$ cat src/rtl/switch_debouncer.sv
// -----------------------------------------------------------------------------
// switch_debouncer
//
// Purpose:
//   Cleans up a bouncing mechanical switch. The raw pin is first brought into
//   the clk domain through a SYNC_STAGES-deep flop chain. A four-state FSM with
//   a saturating-at-terminal counter then only accepts a new level once the
//   synchronized input has held it for DEBOUNCE_CYCLES consecutive clocks.
//   The accepted level, its edge pulses and a push-on/push-off toggle are all
//   registered outputs.
//
// Parameters:
//   DEBOUNCE_CYCLES : consecutive clocks a new level must persist (2..2^24)
//   SYNC_STAGES     : synchronizer depth (2..4)
//
// Ports:
//   clk       in   single clock, all state on its rising edge
//   rst       in   asynchronous, active-high reset
//   sw_raw    in   raw switch pin, asynchronous to clk
//   sw        out  debounced level
//   sw_rise   out  one-cycle pulse on the first cycle sw is 1 after being 0
//   sw_fall   out  one-cycle pulse on the first cycle sw is 0 after being 1
//   sw_toggle out  level that inverts on every sw_rise
//
// Latency: a clean change on sw_raw appears on sw exactly
// SYNC_STAGES + DEBOUNCE_CYCLES rising edges after the first edge that samples
// the new level.
// -----------------------------------------------------------------------------
module switch_debouncer #(
  parameter int DEBOUNCE_CYCLES = 500000,
  parameter int SYNC_STAGES     = 2
) (
  input  logic clk,
  input  logic rst,
  input  logic sw_raw,
  output logic sw,
  output logic sw_rise,
  output logic sw_fall,
  output logic sw_toggle
);

  // Wide enough to hold DEBOUNCE_CYCLES itself, so the terminal value
  // DEBOUNCE_CYCLES-1 always fits without wrap.
  localparam int CNT_W = $clog2(DEBOUNCE_CYCLES + 1);

  localparam logic [CNT_W-1:0] CNT_ZERO = '0;
  localparam logic [CNT_W-1:0] CNT_ONE  = CNT_W'(1);
  localparam logic [CNT_W-1:0] CNT_LAST = CNT_W'(DEBOUNCE_CYCLES - 1);

  typedef enum logic [1:0] {
    LOW       = 2'd0,
    WAIT_HIGH = 2'd1,
    HIGH      = 2'd2,
    WAIT_LOW  = 2'd3
  } state_t;

  // ---------------------------------------------------------------------------
  // Input synchronizer
  // ---------------------------------------------------------------------------
  logic [SYNC_STAGES-1:0] sync_chain_q;
  logic [SYNC_STAGES-1:0] sync_chain_d;
  logic                   sync_q;

  // Stage 0 captures the pin; every later stage copies its predecessor.
  for (genvar gi = 0; gi < SYNC_STAGES; gi++) begin : g_sync
    if (gi == 0) begin : g_first
      assign sync_chain_d[gi] = sw_raw;
    end else begin : g_rest
      assign sync_chain_d[gi] = sync_chain_q[gi-1];
    end
  end

  always_ff @(posedge clk or posedge rst) begin
    if (rst) begin
      sync_chain_q <= '0;
    end else begin
      sync_chain_q <= sync_chain_d;
    end
  end

  // Only the last stage is allowed into the debounce logic; earlier stages
  // may still be metastable.
  assign sync_q = sync_chain_q[SYNC_STAGES-1];

  // ---------------------------------------------------------------------------
  // Debounce FSM
  // ---------------------------------------------------------------------------
  state_t           state_q, state_d;
  logic [CNT_W-1:0] cnt_q,   cnt_d;

  logic sw_q,        sw_d;
  logic sw_rise_q,   sw_rise_d;
  logic sw_fall_q,   sw_fall_d;
  logic sw_toggle_q, sw_toggle_d;

  always_comb begin
    state_d = state_q;
    cnt_d   = cnt_q;

    unique case (state_q)
      LOW: begin
        // First sample of the new level already counts as one.
        if (sync_q) begin
          cnt_d   = CNT_ONE;
          state_d = WAIT_HIGH;
        end
      end

      WAIT_HIGH: begin
        if (!sync_q) begin
          // Bounced back: abandon this attempt, output untouched.
          cnt_d   = CNT_ZERO;
          state_d = LOW;
        end else if (cnt_q == CNT_LAST) begin
          cnt_d   = CNT_ZERO;
          state_d = HIGH;
        end else begin
          cnt_d   = cnt_q + CNT_ONE;
        end
      end

      HIGH: begin
        if (!sync_q) begin
          cnt_d   = CNT_ONE;
          state_d = WAIT_LOW;
        end
      end

      WAIT_LOW: begin
        if (sync_q) begin
          cnt_d   = CNT_ZERO;
          state_d = HIGH;
        end else if (cnt_q == CNT_LAST) begin
          cnt_d   = CNT_ZERO;
          state_d = LOW;
        end else begin
          cnt_d   = cnt_q + CNT_ONE;
        end
      end

      default: begin
        cnt_d   = CNT_ZERO;
        state_d = LOW;
      end
    endcase
  end

  // Outputs are decoded from the *next* state so that sw, its pulses and the
  // toggle all update on the same edge that commits the state transition.
  always_comb begin
    sw_d        = (state_d == HIGH) || (state_d == WAIT_LOW);
    sw_rise_d   = sw_d & ~sw_q;
    sw_fall_d   = ~sw_d & sw_q;
    sw_toggle_d = sw_toggle_q ^ sw_rise_d;
  end

  always_ff @(posedge clk or posedge rst) begin
    if (rst) begin
      state_q     <= LOW;
      cnt_q       <= CNT_ZERO;
      sw_q        <= 1'b0;
      sw_rise_q   <= 1'b0;
      sw_fall_q   <= 1'b0;
      sw_toggle_q <= 1'b0;
    end else begin
      state_q     <= state_d;
      cnt_q       <= cnt_d;
      sw_q        <= sw_d;
      sw_rise_q   <= sw_rise_d;
      sw_fall_q   <= sw_fall_d;
      sw_toggle_q <= sw_toggle_d;
    end
  end

  assign sw        = sw_q;
  assign sw_rise   = sw_rise_q;
  assign sw_fall   = sw_fall_q;
  assign sw_toggle = sw_toggle_q;

endmodule

$ cat config.mk
export PLATFORM = asap7
export DESIGN_NAME = switch_debouncer
export DESIGN_NICKNAME = d
export VERILOG_FILES = /design/src/rtl/switch_debouncer.sv
export SDC_FILE = /design/constraint.sdc
export NUM_CORES = 1
export LEC_CHECK = 0
export ABC_CLOCK_PERIOD_IN_PS = 240
export BUFFER_PORTS_ARGS = -buffer_cell BUFx3_ASAP7_75t_R
export CAP_MARGIN = 40
export CORE_ASPECT_RATIO = 0.7
export CORE_MARGIN = 2
export CORE_UTILIZATION = 25
export CORNER = BC
export DETAILED_ROUTE_END_ITERATION = 6
export PLACE_DENSITY = 0.48
export SLEW_MARGIN = 15
export SYNTH_ARGS = -nofsm -noshare
export SYNTH_HDL_FRONTEND = slang
export SYNTH_SLANG_ARGS = --single-unit
$ cat constraint.sdc
# times in ps, capacitances in fF
create_clock -name clk -period 240 [get_ports clk]
set_input_delay 0 -clock clk [delete_from_list [all_inputs] [get_ports clk]]
set_output_delay 0 -clock clk [all_outputs]
set_load 0.5 [all_outputs]
$ cat asap7_excerpts/config.mk
# Excerpt of asap7/config.mk
# The design's config.mk overrides what is set with ?=.
export DONT_USE_CELLS          = *x1p*_ASAP7* *xp*_ASAP7*
export DONT_USE_CELLS          += SDF* ICG*
export IO_PLACER_H             ?= M4
export IO_PLACER_V             ?= M5
export MIN_ROUTING_LAYER       ?= M2
export MIN_CLK_ROUTING_LAYER   ?= M4
export MAX_ROUTING_LAYER       ?= M7
$ cat asap7_excerpts/tech.lef
# Excerpt of asap7/lef/asap7_tech_1x_201209.lef
LAYER M2
  TYPE ROUTING ;
  DIRECTION HORIZONTAL ;
  WIDTH 0.018 ;
  PITCH 0.045 0.036 ;
END M2
LAYER M3
  TYPE ROUTING ;
  DIRECTION VERTICAL ;
  PITCH 0.036 ;
  WIDTH 0.018 ;
END M3
LAYER M4
  TYPE ROUTING ;
  DIRECTION HORIZONTAL ;
  PITCH 0.048 ;
  WIDTH 0.024 ;
END M4
LAYER M5
  TYPE ROUTING ;
  DIRECTION VERTICAL ;
  PITCH 0.048 ;
  WIDTH 0.024 ;
END M5
LAYER M6
  TYPE ROUTING ;
  DIRECTION HORIZONTAL ;
  PITCH 0.064 ;
  WIDTH 0.032 ;
END M6
LAYER M7
  TYPE ROUTING ;
  DIRECTION VERTICAL ;
  PITCH 0.064 ;
  WIDTH 0.032 ;
  TYPE ROUTING ;
  DIRECTION VERTICAL ;
END M7
# Excerpt of asap7/lef/asap7sc7p5t_28_R_1x_220121a.lef
SITE asap7sc7p5t
  CLASS CORE ;
  SIZE 0.054 BY 0.270 ;
END asap7sc7p5t
$ cat asap7_excerpts/setRC.tcl
# Excerpt of asap7/setRC.tcl
# Resistance in kohm and capacitance in fF, per um of wire. Final timing uses extracted values instead.
set_layer_rc -layer M2 -resistance 4.62311E-02 -capacitance 1.84542E-01
set_layer_rc -layer M3 -resistance 3.63251E-02 -capacitance 1.53955E-01
set_layer_rc -layer M4 -resistance 2.03083E-02 -capacitance 1.89434E-01
set_layer_rc -layer M5 -resistance 1.93005E-02 -capacitance 1.71593E-01
set_layer_rc -layer M6 -resistance 1.18619E-02 -capacitance 1.76146E-01
set_layer_rc -layer M7 -resistance 1.25311E-02 -capacitance 1.47030E-01
set_wire_rc -signal -resistance 3.23151E-02 -capacitance 1.73323E-01
set_wire_rc -clock -resistance 5.13971E-02 -capacitance 1.44549E-01
$ cat asap7_excerpts/cells.lib
/* Parts of the Liberty data used for synthesis and timing (excerpt, values as in the source).
   Cells: for some kinds of gate, the type with the most instances after synthesis (run 1). It also
   covers part of the worst setup path after synthesis (run 1). Delay tables are given for some arcs
   of that path, cut to the rows and columns near its slews and loads. Of an arc's conditions, only
   those that set its delay on the path are kept. The other tables are samples, cut to their first
   index points. All files have the units and conditions of the first. Everything else is left out.
   */
/* asap7/lib/NLDM/asap7sc7p5t_INVBUF_RVT_FF_nldm_220122.lib.gz */
library (asap7sc7p5t_INVBUF_RVT_FF_nldm_211120) {
  delay_model : table_lookup;
  capacitive_load_unit (1,ff);
  leakage_power_unit : "1pW";
  time_unit : "1ps";
  voltage_unit : "1V";
  nom_temperature : 0;
  nom_voltage : 0.77;
  operating_conditions (PVT_0P77V_0C) {
    process : 1;
    temperature : 0;
    voltage : 0.77;
  }
  lu_table_template (delay_template_7x7_x1) {
    variable_1 : input_net_transition;
    variable_2 : total_output_net_capacitance;
  }
  cell (BUFx6f_ASAP7_75t_R) {
    area : 0.1458;
    pin (Y) {
      direction : output;
      function : "A";
      timing () {
        related_pin : "A";
        timing_sense : positive_unate;
        timing_type : combinational;
        cell_fall (delay_template_7x7_x1) {
          index_1 ("5, 10, 20");
          index_2 ("5.76, 11.52");
          values ( \
            "13.293, 16.0337", \
            "14.9841, 17.745", \
            "18.0847, 20.795" \
          );
        }
      }
    }
    pin (A) {
      direction : input;
      capacitance : 1.33316;
      rise_capacitance : 1.33316;
      fall_capacitance : 1.32962;
    }
  }
  cell (INVx1_ASAP7_75t_R) {
    area : 0.04374;
    leakage_power () {
      value : 32.6162;
    }
    pin (Y) {
      direction : output;
      function : "!A";
    }
    pin (A) {
      direction : input;
      capacitance : 0.683716;
      rise_capacitance : 0.683678;
      fall_capacitance : 0.683716;
    }
  }
}
/* asap7/lib/NLDM/asap7sc7p5t_OA_RVT_FF_nldm_211120.lib.gz */
library (asap7sc7p5t_OA_RVT_FF_nldm_211120) {
  lu_table_template (delay_template_7x7_x1) {
    variable_1 : input_net_transition;
    variable_2 : total_output_net_capacitance;
  }
  power_lut_template (power_template_7x7_x1) {
    variable_1 : input_transition_time;
    variable_2 : total_output_net_capacitance;
  }
  cell (OA221x2_ASAP7_75t_R) {
    area : 0.23328;
    pin (Y) {
      direction : output;
      function : "(A1 * B1 * C) + (A1 * B2 * C) + (A2 * B1 * C) + (A2 * B2 * C)";
      timing () {
        related_pin : "A2";
        timing_sense : positive_unate;
        timing_type : combinational;
        when : "(!A1 * B1 * B2 * C)";
        cell_fall (delay_template_7x7_x1) {
          index_1 ("5, 10");
          index_2 ("1.44, 2.88");
          values ( \
            "26.7176, 29.5213", \
            "27.9776, 30.7944" \
          );
        }
      }
    }
    pin (A1) {
      direction : input;
      capacitance : 0.961795;
      rise_capacitance : 0.961795;
      fall_capacitance : 0.953844;
    }
    pin (A2) {
      direction : input;
      capacitance : 1.02501;
      rise_capacitance : 1.02501;
      fall_capacitance : 1.00875;
    }
    pin (B1) {
      direction : input;
      capacitance : 0.942725;
      rise_capacitance : 0.942725;
      fall_capacitance : 0.935752;
    }
    pin (B2) {
      direction : input;
      capacitance : 1.00898;
      rise_capacitance : 1.00898;
      fall_capacitance : 0.994162;
    }
    pin (C) {
      direction : input;
      capacitance : 0.985599;
      rise_capacitance : 0.983979;
      fall_capacitance : 0.985599;
    }
  }
  cell (OAI21x1_ASAP7_75t_R) {
    area : 0.11664;
    leakage_power () {
      value : 91.5746;
    }
    pin (Y) {
      direction : output;
      function : "(!A1 * !A2) + (!B)";
      internal_power () {
        related_pin : "B";
        when : "(!A1 * A2)";
        rise_power (power_template_7x7_x1) {
          index_1 ("5, 10, 20");
          index_2 ("0.72, 1.44");
          values ( \
            "0.448331, 0.457", \
            "0.437945, 0.443176", \
            "0.438069, 0.442039" \
          );
        }
      }
    }
    pin (A1) {
      direction : input;
      capacitance : 1.23921;
      rise_capacitance : 1.23921;
      fall_capacitance : 1.22492;
    }
    pin (A2) {
      direction : input;
      capacitance : 1.07892;
      rise_capacitance : 1.07761;
      fall_capacitance : 1.07892;
    }
    pin (B) {
      direction : input;
      capacitance : 1.37889;
      rise_capacitance : 1.37827;
      fall_capacitance : 1.37889;
    }
  }
}
/* asap7/lib/NLDM/asap7sc7p5t_SIMPLE_RVT_FF_nldm_211120.lib.gz */
library (asap7sc7p5t_SIMPLE_RVT_FF_nldm_250407) {
  lu_table_template (delay_template_7x7) {
    variable_1 : input_net_transition;
    variable_2 : total_output_net_capacitance;
  }
  cell (OR2x2_ASAP7_75t_R) {
    area : 0.08748;
    cell_leakage_power : 106.799;
    leakage_power () {
      value : 106.799;
    }
    pin (Y) {
      direction : output;
      function : "(A) + (B)";
    }
    pin (A) {
      direction : input;
      capacitance : 0.574119;
      rise_capacitance : 0.561511;
      fall_capacitance : 0.574119;
    }
    pin (B) {
      direction : input;
      capacitance : 0.572042;
      rise_capacitance : 0.572042;
      fall_capacitance : 0.571471;
    }
  }
  cell (OR5x1_ASAP7_75t_R) {
    area : 0.11664;
    pin (Y) {
      direction : output;
      function : "(A) + (B) + (C) + (D) + (E)";
      timing () {
        related_pin : "C";
        timing_sense : positive_unate;
        timing_type : combinational;
        cell_fall (delay_template_7x7) {
          index_1 ("20, 40");
          index_2 ("2.88, 5.76, 11.52");
          values ( \
            "40.7989, 49.2955, 64.0319", \
            "44.1566, 52.6885, 67.4474" \
          );
        }
      }
    }
    pin (A) {
      direction : input;
      capacitance : 0.56734;
      rise_capacitance : 0.56734;
      fall_capacitance : 0.565436;
    }
    pin (B) {
      direction : input;
      capacitance : 0.522478;
      rise_capacitance : 0.511084;
      fall_capacitance : 0.522478;
    }
    pin (C) {
      direction : input;
      capacitance : 0.520474;
      rise_capacitance : 0.508527;
      fall_capacitance : 0.520474;
    }
    pin (D) {
      direction : input;
      capacitance : 0.52088;
      rise_capacitance : 0.508005;
      fall_capacitance : 0.52088;
    }
    pin (E) {
      direction : input;
      capacitance : 0.561649;
      rise_capacitance : 0.547954;
      fall_capacitance : 0.561649;
    }
  }
}
/* asap7/lib/NLDM/asap7sc7p5t_SEQ_RVT_FF_nldm_220123.lib */
library (asap7sc7p5t_SEQ_RVT_FF_nldm_220123) {
  lu_table_template (delay_template_7x7) {
    variable_1 : input_net_transition;
    variable_2 : total_output_net_capacitance;
  }
  power_lut_template (passive_power_template_7x1) {
    variable_1 : input_transition_time;
  }
  cell (DFFASRHQNx1_ASAP7_75t_R) {
    area : 0.37908;
    leakage_power () {
      value : 190.671;
    }
    pin (QN) {
      direction : output;
      function : "IQN";
      timing () {
        related_pin : "CLK";
        timing_sense : non_unate;
        timing_type : rising_edge;
        cell_fall (delay_template_7x7) {
          index_1 ("5, 10");
          index_2 ("1.44, 2.88, 5.76");
          values ( \
            "40.4407, 46.7566, 56.3899", \
            "41.9779, 48.2945, 57.9249" \
          );
        }
      }
    }
    pin (CLK) {
      direction : input;
      capacitance : 0.503152;
      rise_capacitance : 0.503152;
      fall_capacitance : 0.502958;
      internal_power () {
        when : "(!D * !RESETN * !SETN * !QN)";
        rise_power (passive_power_template_7x1) {
          index_1 ("5, 10, 20");
          values ( \
            "0.3345, 0.32966, 0.324972" \
          );
        }
      }
    }
    pin (D) {
      direction : input;
      capacitance : 0.623429;
      rise_capacitance : 0.623429;
      fall_capacitance : 0.620511;
    }
    pin (RESETN) {
      direction : input;
      capacitance : 0.802909;
      rise_capacitance : 0.802909;
      fall_capacitance : 0.800303;
    }
    pin (SETN) {
      direction : input;
      capacitance : 1.16446;
      rise_capacitance : 1.16211;
      fall_capacitance : 1.16446;
    }
    ff (IQN,IQNN) {
      clear : "!SETN";
      clocked_on : "CLK";
      next_state : "!D";
      preset : "!RESETN";
    }
  }
}
Use of the excerpt's cells after synthesis (run 1)
Cells by type: DFFASRHQNx1 (count 26, area 9.856 sq um); OAI21x1 (count 13, area 1.516 sq um); OR2x2 (count 12, area 1.050 sq um); INVx1 (count 12, area 0.525 sq um); OR5x1 (count 8, area 0.933 sq um); OA221x2 (count 2, area 0.467 sq um); BUFx6f (count 2, area 0.292 sq um); types not in the excerpt (20) (count 57, area 6.255 sq um); total (count 132, area 20.893 sq um).

Cell delays on the worst setup path before layout (run 1)
Ideal clock, no wire load.

Path type: register -> register. Clock arrival at the launching flip-flop: 0.0 ps.

Arc by arc: DFFASRHQNx1 (timing arc CLK to QN, transitions rise to fall, slew at the input 0.0 ps, output load 4.52 fF, cell delay 50.7 ps); OR5x1 (timing arc D to Y, transitions fall to fall, slew at the input 34.6 ps, output load 2.50 fF, cell delay 42.6 ps); OR5x1 (timing arc C to Y, transitions fall to fall, slew at the input 20.9 ps, output load 3.15 fF, cell delay 41.7 ps); OA21x2 (timing arc A1 to Y, transitions fall to fall, slew at the input 24.0 ps, output load 5.89 fF, cell delay 27.7 ps); BUFx6f (timing arc A to Y, transitions fall to fall, slew at the input 19.1 ps, output load 6.89 fF, cell delay 18.3 ps); OA221x2 (timing arc A2 to Y, transitions fall to fall, slew at the input 9.6 ps, output load 0.62 fF, cell delay 26.3 ps).

Arrival time: 207.4 ps. Required time: 234.4 ps. Setup slack: 26.9 ps.

==> results of run 1 <==
[worst paths after layout]
check	slack, ps	endpoint	from
worst max-delay path	20	cnt_q[11]	cnt_q[1]
worst min-delay path	3	sync_chain_q[0]	sw_raw
worst max register to register	20	cnt_q[11]	cnt_q[1]
worst min register to register	31	sync_chain_q[1]	sync_chain_q[0]
max in group asynchronous	181	cnt_q[9]	rst
min in group asynchronous	5	cnt_q[18]	rst
[metrics by stage]
stage,utilization [%],hold WS [ps],worst slack [ps],cell area (µm²)
final,31.2,2.71,20.4,24.7
after global routing,31.2,2.43,16.8,24.7
after CTS,30.8,0.764,21.9,24.4
after detailed placement,30.0,0.349,23.4,23.7
after global placement,30.0,0.243,26.5,23.7
after floorplan,-,-9.97,26.9,22.0
[worst max-delay path, cell delays in order (launching register included)]
cell,delay (ps)
DFFASRHQNx1,53
OR5x1,43
OR5x1,43
OA21x2,39
OA221x2,37
[metal layers]
| metal | vias to the layer above | wire, µm | global-route usage, % |
|---|---|---|---|
| M1 | 523 | - | - |
| M2 | 824 | 175 | 6.71 |
| M3 | 69 | 188 | 5.15 |
| M4 | 6 | 27 | 1.00 |
| M5 | 0 | 4 | 0.327 |
| M6 | 0 | 0 | 0 |
| M7 | - | 0 | 0 |
[synth_stat cells, drive strengths merged]
master     number
AND2            1
AND3            1
AO21            3
AO211           1
AOI211          1
BUF             8
DFFASRHQN      26
INV            12
NAND2           4
NOR2            2
NOR3            1
OA21            7
OA211          12
OA221           2
OAI21          13
OR2            13
OR3             4
OR4             6
OR5             8
TIEHI           1
XNOR2           3
XOR2            3
[cells in the final DEF, fill, tap and decap left out]
cell / n
XOR2x2: 3
OR2x4: 1
AO211x2: 1
INVx3: 1
BUFx4: 3
BUFx2: 6
INVx1: 12
OR5x1: 8
AND3x1: 1
OA21x2: 7
OR3x1: 4
NAND2x1: 4
OR4x1: 4
OA211x2: 12
BUFx3: 9
OR4x2: 2
AND2x2: 1
BUFx6f: 2
DFFASRHQNx1: 26
OAI21x1: 13
AOI211x1: 1
XNOR2x2: 3
OR2x2: 12
OA221x2: 2
NOR2x1: 2
AO21x1: 3
NOR3x1: 1
TIEHIx1: 26
[sequential cells by signal, summed over array words and instances (netlist names)]
name and flops:
cnt_q 19, state_q 2, sw_fall 1, sw_rise 1
sw_toggle 1, sync_chain_q 2
[power groups by stage]
stage          combinational [mW]  clock, mW  sequential (mW)
5_1_grt                    0.0352     0.0909            0.104
4_1_cts                    0.0317     0.0881            0.104
2_1_floorplan              0.0253          0            0.108
3_5_place_dp               0.0302          0            0.107
6_report                   0.0336     0.0842            0.104
3_3_place_gp               0.0298          0            0.107
[area by class of cell]
type | instances | share of cell area (%)
clock buffers | 3 | 1.24
clock inverters | 1 | 0.296
inverters | 12 | 2.13
multi-input cells | 85 | 39.2
flip-flops and latches | 26 | 40.0
well taps | 54 | 6.38
tie cells | 26 | 4.61
repair buffers | 17 | 6.15
[kinds of logic (layout without fill, tap and decap cells)]
| kind of cell | count (synthesis) | in the layout | share of synthesized area, % |
|---|---|---|---|
| compound gates | 39 | 39 | 22.8 |
| buf+inv | 20 | 33 | 6.28 |
| simple gates | 40 | 40 | 18.9 |
| flops | 26 | 26 | 47.2 |
| other cells | 1 | 26 | 0.209 |
| xor+xnor | 6 | 6 | 4.61 |
==> reports/qor.csv, run 1 <==
metric,value,unit
status,"finished, final reports clean",
Root Buffer,BUFx4,
Worst Setup End Kind,flip-flop,
critical path class,flip-flop to flip-flop,
Sw Pwr,0.0742,mW
Pint,0.147,mW
register area,9.86,µm²
DR WL/cell,1.76,µm
sequential share of power,46.8,%
Cells after DPL,213,
hold depth,5,
Sink Count,26,
DIE WIDTH,14.9,µm
switching share of total power,33.5,%
"Max FO, Critical Path",18,
crit path launch type,flip-flop,
power per standard cell area,8970,mW/mm²
synth warn,1,
top cell type's share of synthesized area,47.2,%
post-CTS setup buffer count,0,
quantity of hold-fixing buffers added after cts,4,
"top cells by area, synth","DFFASRHQNx1, OAI21x1, OA211x2, OR2x2, OR5x1",
Worst Max-Slew Pin Slew,107,ps
Gate power share,15.2,%
grt ovf,0,
Setup TNS,0,ps
CTS resizes,0,
Filler Cells Inserted,365,
top-level I/O count,7,
Routed Antenna Nets,0,
initial core utilization,26.4,%
Mean Syn Cell Area,0.158,µm²
crit path time final,220,ps
"FF+latch count, synth",26,
final-report max-slew violation count,0,
Worst EP arrival,259,ps
1st-iter DRT viols,35,
Clock Latency Late Sink,41,ps
drt pass-1 iters,2,
first-pass GRT wire length,633,µm
final net count,174,
number of global-route vias before repair,1296,
diode count,0,
worst reg2reg path depth,4,
gp weighted congestion,0.544,
# DRC,0,
I/O Buffers,6,
Final Instance Count excl. Fillers,224,
"Seq/Total Area, Yosys",47.2,%
CP required,279,ps
max-cap violations,0,
Final Setup Violations,0,
CTS buffer count,3,
Clk network pwr share,38.0,%
Hold Path Class,input pin to flip-flop,
final clock skew,2.86,ps
num rows,27,
Max-slew headroom,66.5,%
buffer depth of the longest clock path,2,
core footprint,79.1,µm²
H-tree Lvls,1,
final hold vios,0,
FMAX,4550,MHz
Syn-to-layout area delta,18.1,%
unrepaired setup endpoints after global routing,no,
overall routing resource usage,2.73,%
Final HPWL DP,276,µm
Final Power,0.221,mW
multi-input logic area,9.68,µm²
vias per std cell,6.35,
clock-pin slew on the worst setup and hold paths,21,ps
fin crit share,91.5,%
Netlist Area Pre-Place,20.9,µm²
DIE AREA,174,µm²
final wirelength,394,µm
DR vias,1422,
proportion of layout cells with a drive suffix above 1,38.2,%
Synth Instances,132,
Synth area leader,DFFASRHQNx1,
die height,11.6,µm
"Distinct cells, synth",27,
Peak VDD IR,0.00276,V
largest net degree at the start of global routing,27,
CTS tree,built,
Pleak,11.8,nW
No activity file was read; power rests on OpenSTA's default activity.
==> inputs of run 2 (changes only) <==
Settings changed: CELL_PAD_IN_SITES_DETAIL_PLACEMENT set to 0, CELL_PAD_IN_SITES_GLOBAL_PLACEMENT set to 1, PLACE_DENSITY 0.48 to 0.53.
==> run 2 against run 1 <==
Against the previous run: the flow now finishes with violations (hold timing); first-iteration DRC count is the same; sequential share of layout area is essentially flat; sequential cell count unchanged; wire length rose by 0.25%; design area barely moved; non-clock buffer count fell by 1; clock skew rose by 0.19 ps; critical path depth unchanged; sequential power about the same; critical path type unchanged; critical endpoint unchanged.
==> reports/qor.csv, run 2 (synthesis gave the netlist of run 1 again) <==
metric,value,unit
status,"complete, but fails checks",
failing checks,hold timing,
slowest CP cell,DFFASRHQNx1,
first-pass GRT wire length,621,µm
Max-slew headroom,71.5,%
unrepaired setup endpoints after global routing,no,
CTS tree,built,
gp weighted congestion,0.520,
final wirelength,395,µm
WP buf/inv,0,
proportion of layout cells with a drive suffix above 1,37.9,%
crit-path max cell delay,59,ps
Setup TNS,0,ps
I/O Buffers,6,
1st-iter DRT viols,35,
final net count,173,
max reg flops,19,
Sink Count,26,
Top delay family on crit path,simple AND/OR/NAND/NOR gates,
final clock skew,3.05,ps
overall routing resource usage,2.72,%
Top reg by flops,cnt_q,
Worst Max-Slew Pin Slew,91.1,ps
initial core utilization,26.4,%
power per standard cell area,9520,mW/mm²
H-tree Lvls,1,
DIE AREA,174,µm²
DIE WIDTH,14.9,µm
DR WL/cell,1.77,µm
most frequent cells in the layout,"DFFASRHQNx1, TIEHIx1, OAI21x1",
CP required,279,ps
max-cap violations,0,
Worst EP arrival,270,ps
Crit path top cell by count,OR5x1,
final hold vios,7,
Pleak,11.8,nW
Final HPWL DP,276,µm
Hold Path Class,input pin to async pin,
worst-path cell chain,OR5x1 -> OR5x1 -> OA21x2 -> OA221x2,
diode count,0,
crit path launch type,flip-flop,
clock-pin slew on the worst setup and hold paths,21,ps
Worst Setup End Kind,flip-flop,
Final Setup Violations,0,
num rows,27,
Clock Latency Late Sink,41,ps
top-level I/O count,7,
fin crit share,96.1,%
Root Buffer,BUFx4,
number of global-route vias before repair,1233,
vias per std cell,6.21,
DR vias,1384,
core footprint,79.1,µm²
post-CTS setup buffer count,0,
Peak VDD IR,0.00321,V
crit path time final,231,ps
largest net degree at the start of global routing,27,
final-report max-slew violation count,0,
# DRC,0,
grt ovf,0,
die height,11.6,µm
drt pass-1 iters,4,
buffer depth of the longest clock path,2,
Routed Antenna Nets,0,
critical path class,flip-flop to flip-flop,
Syn-to-layout area delta,18.1,%
"Max FO, Critical Path",18,
Min Hold Slack,-1.87,ps
CTS buffer count,3,
FMAX,4340,MHz
top flop regs,"cnt_q: 19 flops, state_q: 2 flops, sync_chain_q: 2 flops",
==> run 2: layout make-up <==
cell class                 instances  area (µm²)
tie                               26        1.14
inverter                          12       0.525
fill                             372        54.4
clock buffer                       4       0.481
timing repair buffer              16        1.43
multi-input combinational         85        9.68
sequential                        26        9.86
tap                               54        1.57
==> run 2: layer usage <==
metal / track usage, % / vias to the layer above / wire [µm]
M1: - / 521 / -
M6: 0 / 0 / 0
M5: 0.560 / 0 / 5
M2: 6.92 / 800 / 191
M4: 0.757 / 3 / 19
M7: 0 / - / 0
M3: 4.96 / 60 / 180
==> run 2: path summary, 6_finish.rpt <==
check / cells after the start / slack (ps) / startpoint / endpoint
setup / recovery: 4 / 9 / cnt_q[0] / cnt_q[11]
hold / removal: 4 / -2 / rst / cnt_q[17]
max in group asynchronous: 5 / 190 / rst / cnt_q[8]
hold reg to reg: 1 / 31 / sync_chain_q[0] / sync_chain_q[1]
min in group clk: 5 / 4 / sw_raw / sync_chain_q[0]
setup reg to reg: 4 / 9 / cnt_q[0] / cnt_q[11]
==> run 2: what timing repair did <==
action                                 CTS  global route
gates resized for setup                  0             0
hold buffers                             4             2
endpoints found under the hold margin    1            13
==> run 2: stage by stage <==
stage | power (mW) | cell area, µm² | cells | util [%] | worst slack [ps]
after CTS | 0.237 | 24.4 | 220 | 30.8 | 14.2
final | 0.235 | 24.7 | 223 | 31.2 | 9.45
after detailed placement | 0.136 | 23.6 | 212 | 29.9 | 14.8
after floorplan | 0.133 | 22.0 | 157 | - | 26.9
after global routing | 0.244 | 24.7 | 223 | 31.2 | 5.85
after global placement | 0.135 | 23.6 | 212 | 29.9 | 19.0
==> run 2: where the power goes <==
group,switching [mW],internal (mW)
logic,0.0173,0.0133
registers,0.00513,0.100
clock network,0.0503,0.0490
total,0.0727,0.162
==> run 2: worst reg2reg max path, delay by kind of cell (launching register included) <==
kind,cells,stage delay [ps]
simple gates,2,90
compound gates,2,80
flops,1,59
==> inputs of run 3 (changes only) <==
--- a/config.mk
+++ b/config.mk
@@ -16,2 +16,3 @@
 export CORNER = BC
+export CTS_CLUSTER_DIAMETER = 25
 export DETAILED_ROUTE_END_ITERATION = 6
==> constraint.sdc (replaced) <==
# times in ps, capacitances in fF
create_clock -name clk -period 240 [get_ports clk]
set_input_delay 24 -clock clk [delete_from_list [all_inputs] [get_ports clk]]
set_output_delay 24 -clock clk [all_outputs]
set_load 0.5 [all_outputs]
==> run 3 against run 2 <==
Against the previous run: the run still ends with hold timing unresolved; design area shrank 1.2%; hold slack worse by 0.13 ps; clock-buffer cell count stayed put; register-to-register slack barely moved; global-route usage about the same; largest cell class unchanged; clock skew shrank 0.30 ps; maximum frequency rose by 0.35%.
==> reports/qor.csv, run 3 (synthesis gave the netlist of run 1 again) <==
metric,value,unit
# DRC,0,
diode count,0,
M3 routed wirelength,177,µm
final hold vios,7,
Hold Path Class,input pin to async pin,
vias per std cell,6.21,
crit path launch type,flip-flop,
DR vias,1361,
Clock Latency Late Sink,41,ps
worst-path cell chain,OR5x1 -> OR5x1 -> OA21x2 -> OA221x2,
overall routing resource usage,2.72,%
top-level I/O count,7,
failing checks,hold timing,
grt ovf,0,
drt pass-1 iters,3,
worst reg2reg path depth,4,
gp weighted congestion,0.520,
crit path time final,230,ps
CTS buffer count,3,
fin crit share,95.7,%
Setup TNS,0,ps
buffer depth of the longest clock path,2,
DIE AREA,174,µm²
Pleak,11.7,nW
post-CTS setup buffer count,0,
WL M2,188,µm
CP endpoint,cnt_q[11],
Worst Max-Slew Pin Slew,91.5,ps
Final Setup Violations,0,
Crit path top cell by count,OR5x1,
1st-iter DRT viols,34,
WP buf/inv,0,
num rows,27,
CTS resizes,0,
"crit path setup slack, layout",10.3,ps
CP Depth,4,
post-place setup slack,14.8,ps
Top delay family on crit path,simple AND/OR/NAND/NOR gates,
max-cap violations,0,
most frequent cells in the layout,"DFFASRHQNx1, TIEHIx1, OAI21x1",
final wirelength,391,µm
first-pass GRT wire length,620,µm
"Max FO, Critical Path",18,
crit-path max cell delay,59,ps
Critical Path Source,cnt_q[0],
Worst EP arrival,269,ps
CP required,280,ps
final net count,169,
Top reg by flops,cnt_q,
final-report max-slew violation count,0,
Root Buffer,BUFx4,
unrepaired setup endpoints after global routing,no,
"setup slack, reg-to-reg",10,ps
power per standard cell area,9590,mW/mm²
Max-slew headroom,71.4,%
Peak VDD IR,0.00321,V
Routed Antenna Nets,0,
Filler Cells Inserted,372,
proportion of layout cells with a drive suffix above 1,36.4,%
DR WL/cell,1.79,µm
die height,11.6,µm
I/O Buffers,6,
number of global-route vias before repair,1219,
Min Hold Slack,-1.99,ps
FMAX,4350,MHz
top flop regs,"cnt_q: 19 flops, state_q: 2 flops, sync_chain_q: 2 flops",
clock-pin slew on the worst setup and hold paths,21,ps
Worst R2R End,cnt_q[11],
status,"complete, but fails checks",
Worst Setup End Kind,flip-flop,
initial core utilization,26.4,%
Final HPWL DP,276,µm
Syn-to-layout area delta,16.7,%
H-tree Lvls,1,
slowest CP cell,DFFASRHQNx1,
CTS tree,built,
max reg flops,19,
core footprint,79.1,µm²
RR Startpoint,cnt_q[0],
Sink Count,26,
Finished Core Util,30.8,%
final clock skew,2.75,ps
quantity of hold-fixing buffers added after cts,2,
DIE WIDTH,14.9,µm
critical path class,flip-flop to flip-flop,
largest net degree at the start of global routing,27,
M4 routed WL,19,µm
run 3: cell count changes in the layout (fill, tap and decap cells not counted):
| cell | previous run | this run |
|---|---|---|
| BUFx2 | 6 | 2 |
run 3: report_power, final:
| group | leakage (nW) | internal, mW | switching [mW] |
|---|---|---|---|
| clock | 0.381 | 0.0490 | 0.0505 |
| sequential | 2.67 | 0.100 | 0.00509 |
| combinational | 8.60 | 0.0122 | 0.0170 |
| total | 11.7 | 0.161 | 0.0725 |
run 3: layout make-up:
cell class              count  area, µm²  area share (%)
clock buffers               4      0.481            1.97
flip-flops and latches     26       9.86            40.4
well taps                  54       1.57            6.46
repair buffers             12       1.14            4.66
tie cells                  26       1.14            4.66
multi-input cells          85       9.68            39.7
inverters                  12      0.525            2.15
run 3: metrics by stage:
stage,power [mW],area (µm²),std cells
after floorplan,0.133,22.0,157
after global placement,0.135,23.6,212
after detailed placement,0.136,23.6,212
after CTS,0.236,24.2,218
after global routing,0.243,24.4,219
final,0.234,24.4,219
run 3: layer usage:
layer / vias to the layer above / global-route usage, % / part of all wire, %
M7: - / 0 / 0
M6: 0 / 0 / 0
M5: 0 / 0.607 / 1.5
M4: 3 / 0.734 / 4.9
M3: 56 / 4.89 / 45
M2: 789 / 6.94 / 48
M1: 513 / - / -
run 3: how the worst min path moves through the flow:
stage,to,slack (ps),cells past startpoint
after floorplan,sync_chain_q[0],14,0
after CTS,sync_chain_q[0],2,3
after global placement,sync_chain_q[0],24,1
after global routing,cnt_q[17],2,2
final,cnt_q[17],-2,2
after detailed placement,sync_chain_q[0],24,1
